<file path="src/rtl/apb_master_param_if.sv">
// APB4 bus bundle between the bridge master and its peripheral slots.
interface apb_master_param_if #(
   parameter int unsigned NUM_SLAVES = 8,
   parameter int unsigned ADDR_W     = 32,
   parameter int unsigned DATA_W     = 32
);
   logic [ADDR_W-1:0]            PADDR;
   logic [DATA_W-1:0]            PWDATA;
   logic [DATA_W/8-1:0]          PSTRB;
   logic                         PWRITE;
   logic                         PENABLE;
   logic [NUM_SLAVES-1:0]        PSEL;
   logic [NUM_SLAVES*DATA_W-1:0] PRDATA;
   logic [NUM_SLAVES-1:0]        PREADY;
   logic [NUM_SLAVES-1:0]        PSLVERR;

   modport master (
      output PADDR, PWDATA, PSTRB, PWRITE, PENABLE, PSEL,
      input  PRDATA, PREADY, PSLVERR
   );

   modport slave (
      input  PADDR, PWDATA, PSTRB, PWRITE, PENABLE, PSEL,
      output PRDATA, PREADY, PSLVERR
   );
endinterface

</file>
<file path="src/rtl/apb_master_param.sv">
// Parametrised APB4 bridge master: single-request internal bus to NUM_SLAVES
// APB slots, with decode-miss and wait-state timeout reporting.
//
// state  | meaning
// -------+-----------------------------------------------------------
// IDLE   | no transfer in flight, PSEL/PENABLE low
// SETUP  | PSEL[idx] high, PENABLE low, one cycle
// ACCESS | PSEL[idx] and PENABLE high until PREADY[idx] or timeout
// DERR   | decode miss, completes with err=10 and no bus activity
module apb_master_param #(
   parameter int unsigned       NUM_SLAVES = 8,
   parameter int unsigned       ADDR_W     = 32,
   parameter int unsigned       DATA_W     = 32,
   parameter logic [ADDR_W-1:0] BASE_ADDR  = 'h1000_0000,
   parameter int unsigned       SLOT_BITS  = 12,
   parameter int unsigned       TIMEOUT    = 255
) (
   input  logic                  PCLK,
   input  logic                  PRESETn,
   apb_master_param_if.master    apb,
   input  logic                  transfer,
   input  logic                  write,
   input  logic [ADDR_W-1:0]     addr,
   input  logic [DATA_W-1:0]     wdata,
   input  logic [DATA_W/8-1:0]   strb,
   output logic                  ready,
   output logic [DATA_W-1:0]     rdata,
   output logic [1:0]            err,
   output logic                  busy
);
   localparam int unsigned STRB_W = DATA_W / 8;
   localparam int unsigned IDX_W  = (NUM_SLAVES > 1) ? $clog2(NUM_SLAVES) : 1;
   localparam int unsigned WCNT_W = (TIMEOUT > 0) ? $clog2(TIMEOUT + 1) : 1;

   typedef enum logic [1:0] {S_IDLE, S_SETUP, S_ACCESS, S_DERR} state_t;

   state_t              state_q, state_d;
   logic [ADDR_W-1:0]   addr_q, addr_d;
   logic [DATA_W-1:0]   wdata_q, wdata_d;
   logic [STRB_W-1:0]   strb_q, strb_d;
   logic                write_q, write_d;
   logic [IDX_W-1:0]    idx_q, idx_d;
   logic [WCNT_W-1:0]   wcnt_q, wcnt_d;

   logic [ADDR_W-1:0]   offset;
   logic [ADDR_W-1:0]   slot_num;
   logic                hit;
   logic                accept;
   logic                pready_sel;
   logic                pslverr_sel;
   logic [DATA_W-1:0]   prdata_sel;
   logic                timeout_hit;

   // Address decode of the incoming request; offset underflow is caught by the >= test.
   always_comb begin
      offset   = addr - BASE_ADDR;
      slot_num = offset >> SLOT_BITS;
      hit      = (addr >= BASE_ADDR) && (slot_num < ADDR_W'(NUM_SLAVES));
   end

   assign pready_sel  = apb.PREADY[idx_q];
   assign pslverr_sel = apb.PSLVERR[idx_q];
   assign prdata_sel  = apb.PRDATA[idx_q*DATA_W +: DATA_W];
   assign timeout_hit = (TIMEOUT != 0) && (wcnt_q == WCNT_W'(TIMEOUT));
   assign busy        = (state_q != S_IDLE);

   // Next-state, request latching and completion outputs.
   always_comb begin
      state_d = state_q;
      addr_d  = addr_q;
      wdata_d = wdata_q;
      strb_d  = strb_q;
      write_d = write_q;
      idx_d   = idx_q;
      wcnt_d  = wcnt_q;
      accept  = 1'b0;
      ready   = 1'b0;
      rdata   = '0;
      err     = 2'b00;
      case (state_q)
         S_IDLE: accept = transfer;
         S_SETUP: begin
            state_d = S_ACCESS;
            wcnt_d  = WCNT_W'(1);
         end
         S_ACCESS: begin
            if (pready_sel) begin
               ready   = 1'b1;
               rdata   = prdata_sel;
               err     = {1'b0, pslverr_sel};
               accept  = transfer;
               state_d = S_IDLE;
            end else if (timeout_hit) begin
               ready   = 1'b1;
               err     = 2'b11;
               state_d = S_IDLE;
            end else if (TIMEOUT != 0) begin
               wcnt_d = wcnt_q + WCNT_W'(1);
            end
         end
         S_DERR: begin
            ready   = 1'b1;
            err     = 2'b10;
            state_d = S_IDLE;
         end
         default: state_d = S_IDLE;
      endcase
      // A read never drives byte strobes, so its strb is latched as zero.
      if (accept) begin
         addr_d  = addr;
         wdata_d = wdata;
         write_d = write;
         strb_d  = write ? strb : '0;
         idx_d   = slot_num[IDX_W-1:0];
         state_d = hit ? S_SETUP : S_DERR;
      end
   end

   // APB outputs decoded from registered state only, so they never follow PREADY.
   always_comb begin
      apb.PSEL    = '0;
      apb.PENABLE = 1'b0;
      apb.PWRITE  = 1'b0;
      apb.PSTRB   = '0;
      apb.PADDR   = addr_q;
      apb.PWDATA  = wdata_q;
      if ((state_q == S_SETUP) || (state_q == S_ACCESS)) begin
         for (int i = 0; i < int'(NUM_SLAVES); i++) begin
            apb.PSEL[i] = (idx_q == IDX_W'(i));
         end
         apb.PENABLE = (state_q == S_ACCESS);
         apb.PWRITE  = write_q;
         apb.PSTRB   = strb_q;
      end
   end

   // State and request registers with synchronous active-low reset.
   always_ff @(posedge PCLK) begin
      if (!PRESETn) begin
         state_q <= S_IDLE;
         addr_q  <= '0;
         wdata_q <= '0;
         strb_q  <= '0;
         write_q <= 1'b0;
         idx_q   <= '0;
         wcnt_q  <= '0;
      end else begin
         state_q <= state_d;
         addr_q  <= addr_d;
         wdata_q <= wdata_d;
         strb_q  <= strb_d;
         write_q <= write_d;
         idx_q   <= idx_d;
         wcnt_q  <= wcnt_d;
      end
   end
endmodule

</file>
<file path="src/flat_wrapper.sv">
// flat-port wrapper written by rule: the top's interface ports become plain ports
module apb_master_param_flat 
#(
   parameter int unsigned       NUM_SLAVES = 8,
   parameter int unsigned       ADDR_W     = 32,
   parameter int unsigned       DATA_W     = 32,
   parameter logic [ADDR_W-1:0] BASE_ADDR  = 'h1000_0000,
   parameter int unsigned       SLOT_BITS  = 12,
   parameter int unsigned       TIMEOUT    = 255
)
  (PCLK, PRESETn, transfer, write, addr, wdata, strb, ready, rdata, err, busy, apb_PADDR, apb_PWDATA, apb_PSTRB, apb_PWRITE, apb_PENABLE, apb_PSEL, apb_PRDATA, apb_PREADY, apb_PSLVERR);
  apb_master_param_if #(.NUM_SLAVES(NUM_SLAVES), .ADDR_W(ADDR_W), .DATA_W(DATA_W)) apb_i ();
  input  logic PCLK;
  input  logic PRESETn;
  input  logic transfer;
  input  logic write;
  input  logic [ADDR_W-1:0] addr;
  input  logic [DATA_W-1:0] wdata;
  input  logic [DATA_W/8-1:0] strb;
  output logic ready;
  output logic [DATA_W-1:0] rdata;
  output logic [1:0] err;
  output logic busy;
  output wire logic [$bits(apb_i.PADDR)-1:0] apb_PADDR;
  output wire logic [$bits(apb_i.PWDATA)-1:0] apb_PWDATA;
  output wire logic [$bits(apb_i.PSTRB)-1:0] apb_PSTRB;
  output wire logic [$bits(apb_i.PWRITE)-1:0] apb_PWRITE;
  output wire logic [$bits(apb_i.PENABLE)-1:0] apb_PENABLE;
  output wire logic [$bits(apb_i.PSEL)-1:0] apb_PSEL;
  input wire logic [$bits(apb_i.PRDATA)-1:0] apb_PRDATA;
  input wire logic [$bits(apb_i.PREADY)-1:0] apb_PREADY;
  input wire logic [$bits(apb_i.PSLVERR)-1:0] apb_PSLVERR;
  assign apb_PADDR = apb_i.PADDR;
  assign apb_PWDATA = apb_i.PWDATA;
  assign apb_PSTRB = apb_i.PSTRB;
  assign apb_PWRITE = apb_i.PWRITE;
  assign apb_PENABLE = apb_i.PENABLE;
  assign apb_PSEL = apb_i.PSEL;
  assign apb_i.PRDATA = apb_PRDATA;
  assign apb_i.PREADY = apb_PREADY;
  assign apb_i.PSLVERR = apb_PSLVERR;
  apb_master_param #(.NUM_SLAVES(NUM_SLAVES), .ADDR_W(ADDR_W), .DATA_W(DATA_W), .BASE_ADDR(BASE_ADDR), .SLOT_BITS(SLOT_BITS), .TIMEOUT(TIMEOUT)) u_core (.PCLK(PCLK), .PRESETn(PRESETn), .apb(apb_i), .transfer(transfer), .write(write), .addr(addr), .wdata(wdata), .strb(strb), .ready(ready), .rdata(rdata), .err(err), .busy(busy));
endmodule
</file>
<file path="config.mk">
export PLATFORM = ihp-sg13g2
export DESIGN_NAME = apb_master_param_flat
export DESIGN_NICKNAME = d
export VERILOG_FILES = /design/src/rtl/apb_master_param_if.sv /design/src/rtl/apb_master_param.sv /design/src/flat_wrapper.sv
export SDC_FILE = /design/constraint.sdc
export NUM_CORES = 1
export LEC_CHECK = 0
export BUFFER_PORTS_ARGS = -buffer_cell sg13g2_buf_2
export CAP_MARGIN = 25
export CORE_MARGIN = 22
export CORE_UTILIZATION = 49
export DETAILED_ROUTE_END_ITERATION = 8
export GPL_ROUTABILITY_DRIVEN = 0
export GPL_TIMING_DRIVEN = 0
export MAX_ROUTING_LAYER = Metal4
export PLACE_DENSITY = 0.88
export SKIP_LAST_GASP = 1
export SYNTH_ARGS = -nofsm -noshare
export SYNTH_HDL_FRONTEND = slang
export SYNTH_SLANG_ARGS = --single-unit
</file>
<file path="constraint.sdc">
create_clock -name PCLK -period 2.62 [get_ports PCLK]
set_input_delay 0 -clock PCLK [delete_from_list [all_inputs] [get_ports PCLK]]
set_output_delay 0 -clock PCLK [all_outputs]
set_load 0.1 [all_outputs]
</file>
==> run metrics <==
status=finished with violations; failing checks=fanout limit; main combinational cell family by area after synthesis=multiplexers; area delta synth->final=61.7%; io pins=458; Placed Cells=1201; hold_ws=0.0170 ns; CTS clk-pin slew, worst paths=0.03 ns; Clock Root Buffer=buf_8; First-pass DRT Iterations=5; Logic pwr share=0.348; chip width=196 microns; share of cells above drive strength 1=0.385; worst vdd ir=4.79 mV; critical path class=reg -> out; post-detailed-route wirelength per cell=41.9 microns; area of the core=23000 sq um; Syn. warnings=1; syn_area_per_cell=18.6 sq um; fin cells=1291; Metal2 WL=25300 microns; Hold Crit Class=in -> reg; vias in the first global route=8050; WL Metal3=22100 microns; Die Area=38600 sq um; Post-Synthesis Cells=613; nets@finish=1636; Tapcells=0; I/O Buffers=456; top-area cell type share of the netlist area=0.340; Row Count=40; Int Pwr=3.35 mW; WP data required=2.62 ns; Via density=6.51; #FFs+latches synth=79; PwrDens=261 nW/um^2; # H-tree levels=4; Post CTS Setup Buffer Count=0; Setup-failing EPs final=0; Slowest-stage cell, CP=buf_1; top cells by area, synth=dfrbpq_1 (34%), mux4_1 (23%), and2_1 (11%); sw frac=0.304; crit path DAT=2.53 ns; drt drc=0; FILL cells=813; GRT Util Overall=0.252; Crit path largest cell delay=0.33 ns; slew margin rel.=0.808; CTS tree=done; Synth top cells by count=and2_1 (143), dfrbpq_1 (79), mux2_1 (70); Highest Clock Rate=396 MHz; max cap viols=0; Final period util=0.965; sequential fraction of the synthesis area=0.340; Final Max Tran Viols=0; mapped cell area=11400 sq um; via count=8409; sequential power share=0.372; Top Metal Used=Metal4; Clock Path Buffers=2; Final Power=4.81 mW; skew final=0.00829 ns; Startpoint Class=flop; design area=18400 sq um; post-synthesis compound-gate area fraction=0.0479; setup_tns=0 ns; Clk pwr share=0.280; XOR/XNOR Fraction of Synth Area=0.00255; CP max FO=8; antenna-violating nets left=0; worst-skew pair later-pin latency=0.30 ns; RSZ-0062 raised after global routing=false; count leader, synth=and2_1; initial antenna violation count=0; Simple-Gate Fraction of Synth Area=0.211; starting density of the core=0.495; Unique masters post-synth=31; crit end category=output port; DP Area=16500 sq um; dpl hpwl=40700 microns; initial DRC count=932; Slew @ Worst Pin=0.482 ns; Num CTS Buffers=17; first-pass GRT wire length=74700 microns; max-fanout violation count=1; mux cell area share after synthesis=0.339; critical-path cell list=buf_4 -> buf_1 -> buf_2 -> buf_1 -> buf_2 -> buf_1 -> nand2_1 -> nor3_1 -> buf_2; Synth Flop Type=dfrbpq_1; WL Metal4=6670 microns; final worst path period need=2.53 ns; DIE HEIGHT=196 microns; antenna cell count=0; Leakage=481 nW; clock sink count=79; area leader, netlist=dfrbpq_1; largest net degree at the start of global routing=17; total gr overflow=0; Fin. Hold Viols=0; Post-Route WL=54100 microns; NetSw=1.46 mW
cell usage in the layout (no fill, tap or decap), drive strengths merged:
master / count
buf: 588
and2: 143
dfrbpq: 79
tiehi: 79
dlygate4sd3: 72
mux2: 70
mux4: 68
nor2: 43
nor2b: 35
a21oi: 35
o21ai: 13
nand2: 12
inv: 9
and3: 6
a221oi: 6
nor3: 5
nor4: 5
nand3: 4
nand4: 4
or4: 4
nand2b: 2
or3: 2
xor2: 1
xnor2: 1
or2: 1
and4: 1
a21o: 1
a22oi: 1
nand3b: 1
repair_timing:
action,4_1_cts,5_1_grt
endpoints found under the hold margin,69,0
gates resized for setup,0,0
hold buffers,72,0
power by group through the flow:
stage | logic (mW) | registers [mW] | clock network [mW]
detailed placement | 1.54 | 1.80 | 0
finish | 1.67 | 1.79 | 1.35
global route | 1.73 | 1.80 | 1.40
global placement | 1.49 | 1.79 | 0
CTS | 1.62 | 1.78 | 1.32
floorplan | 0.817 | 2.06 | 0
logic make-up after synthesis:
family | after synthesis
multiplexers | 138
XOR/XNOR | 2
flip-flops | 79
AND/OR/NAND/NOR | 268
AO/OA/AOI/OAI | 56
buffers and inverters | 69
other | 1
cell type report:
cell class	count	area, sq um	share of cell area
repair buffers	582	5700	0.310
inverters	8	43.5	0.00236
clock buffers	17	749	0.0407
flip-flops and latches	79	3870	0.210
tie cells	79	573	0.0311
clock inverters	1	5.44	0.000296
multi-input cells	464	6840	0.372
plain buffers	61	628	0.0341
sequential cells by signal (all words and copies together), names as in the netlist:
| register | flops |
|---|---|
| u_core.write_q | 1 |
| u_core.idx_q | 2 |
| u_core.state_q | 2 |
| u_core.strb_q | 4 |
| u_core.wcnt_q | 8 |
| u_core.apb.PADDR | 30 |
| u_core.apb.PWDATA | 32 |
final timing paths:
path	end	startpoint	slack, ns	depth (start not counted)
min reg2reg	u_core.wcnt_q[7]$_SDFFE_PN0P_	u_core.wcnt_q[7]$_SDFFE_PN0P_	0.32	2
max reg2reg	u_core.apb.PADDR[9]$_SDFFE_PN0P_	u_core.idx_q[0]$_SDFFE_PN0P_	0.57	10
max	apb_PSEL[2]	u_core.idx_q[1]$_SDFFE_PN0P_	0.09	9
min	u_core.apb.PADDR[31]$_SDFFE_PN0P_	addr[31]	0.02	3
worst max-delay path, delay by kind of cell, from the launching register on:
kind          cells  cell delay, ns
flops             1            0.25
simple gates      2            0.39
buf+inv           7            1.57
per-stage QoR:
stage | setup WS, ns | util
6_report | 0.0928 | 0.801
5_1_grt | 0.0226 | 0.801
2_1_floorplan | 0.386 | -
3_5_place_dp | 0.541 | 0.717
4_1_cts | 0.217 | 0.801
3_3_place_gp | 1.13 | 0.700
per-layer routing:
metal,vias up,global-route usage
Metal5,-,-
Metal4,0,0.0412
Metal3,758,0.261
Metal2,4046,0.450
Metal1,3605,-
Power figures use the tool's default switching activity.
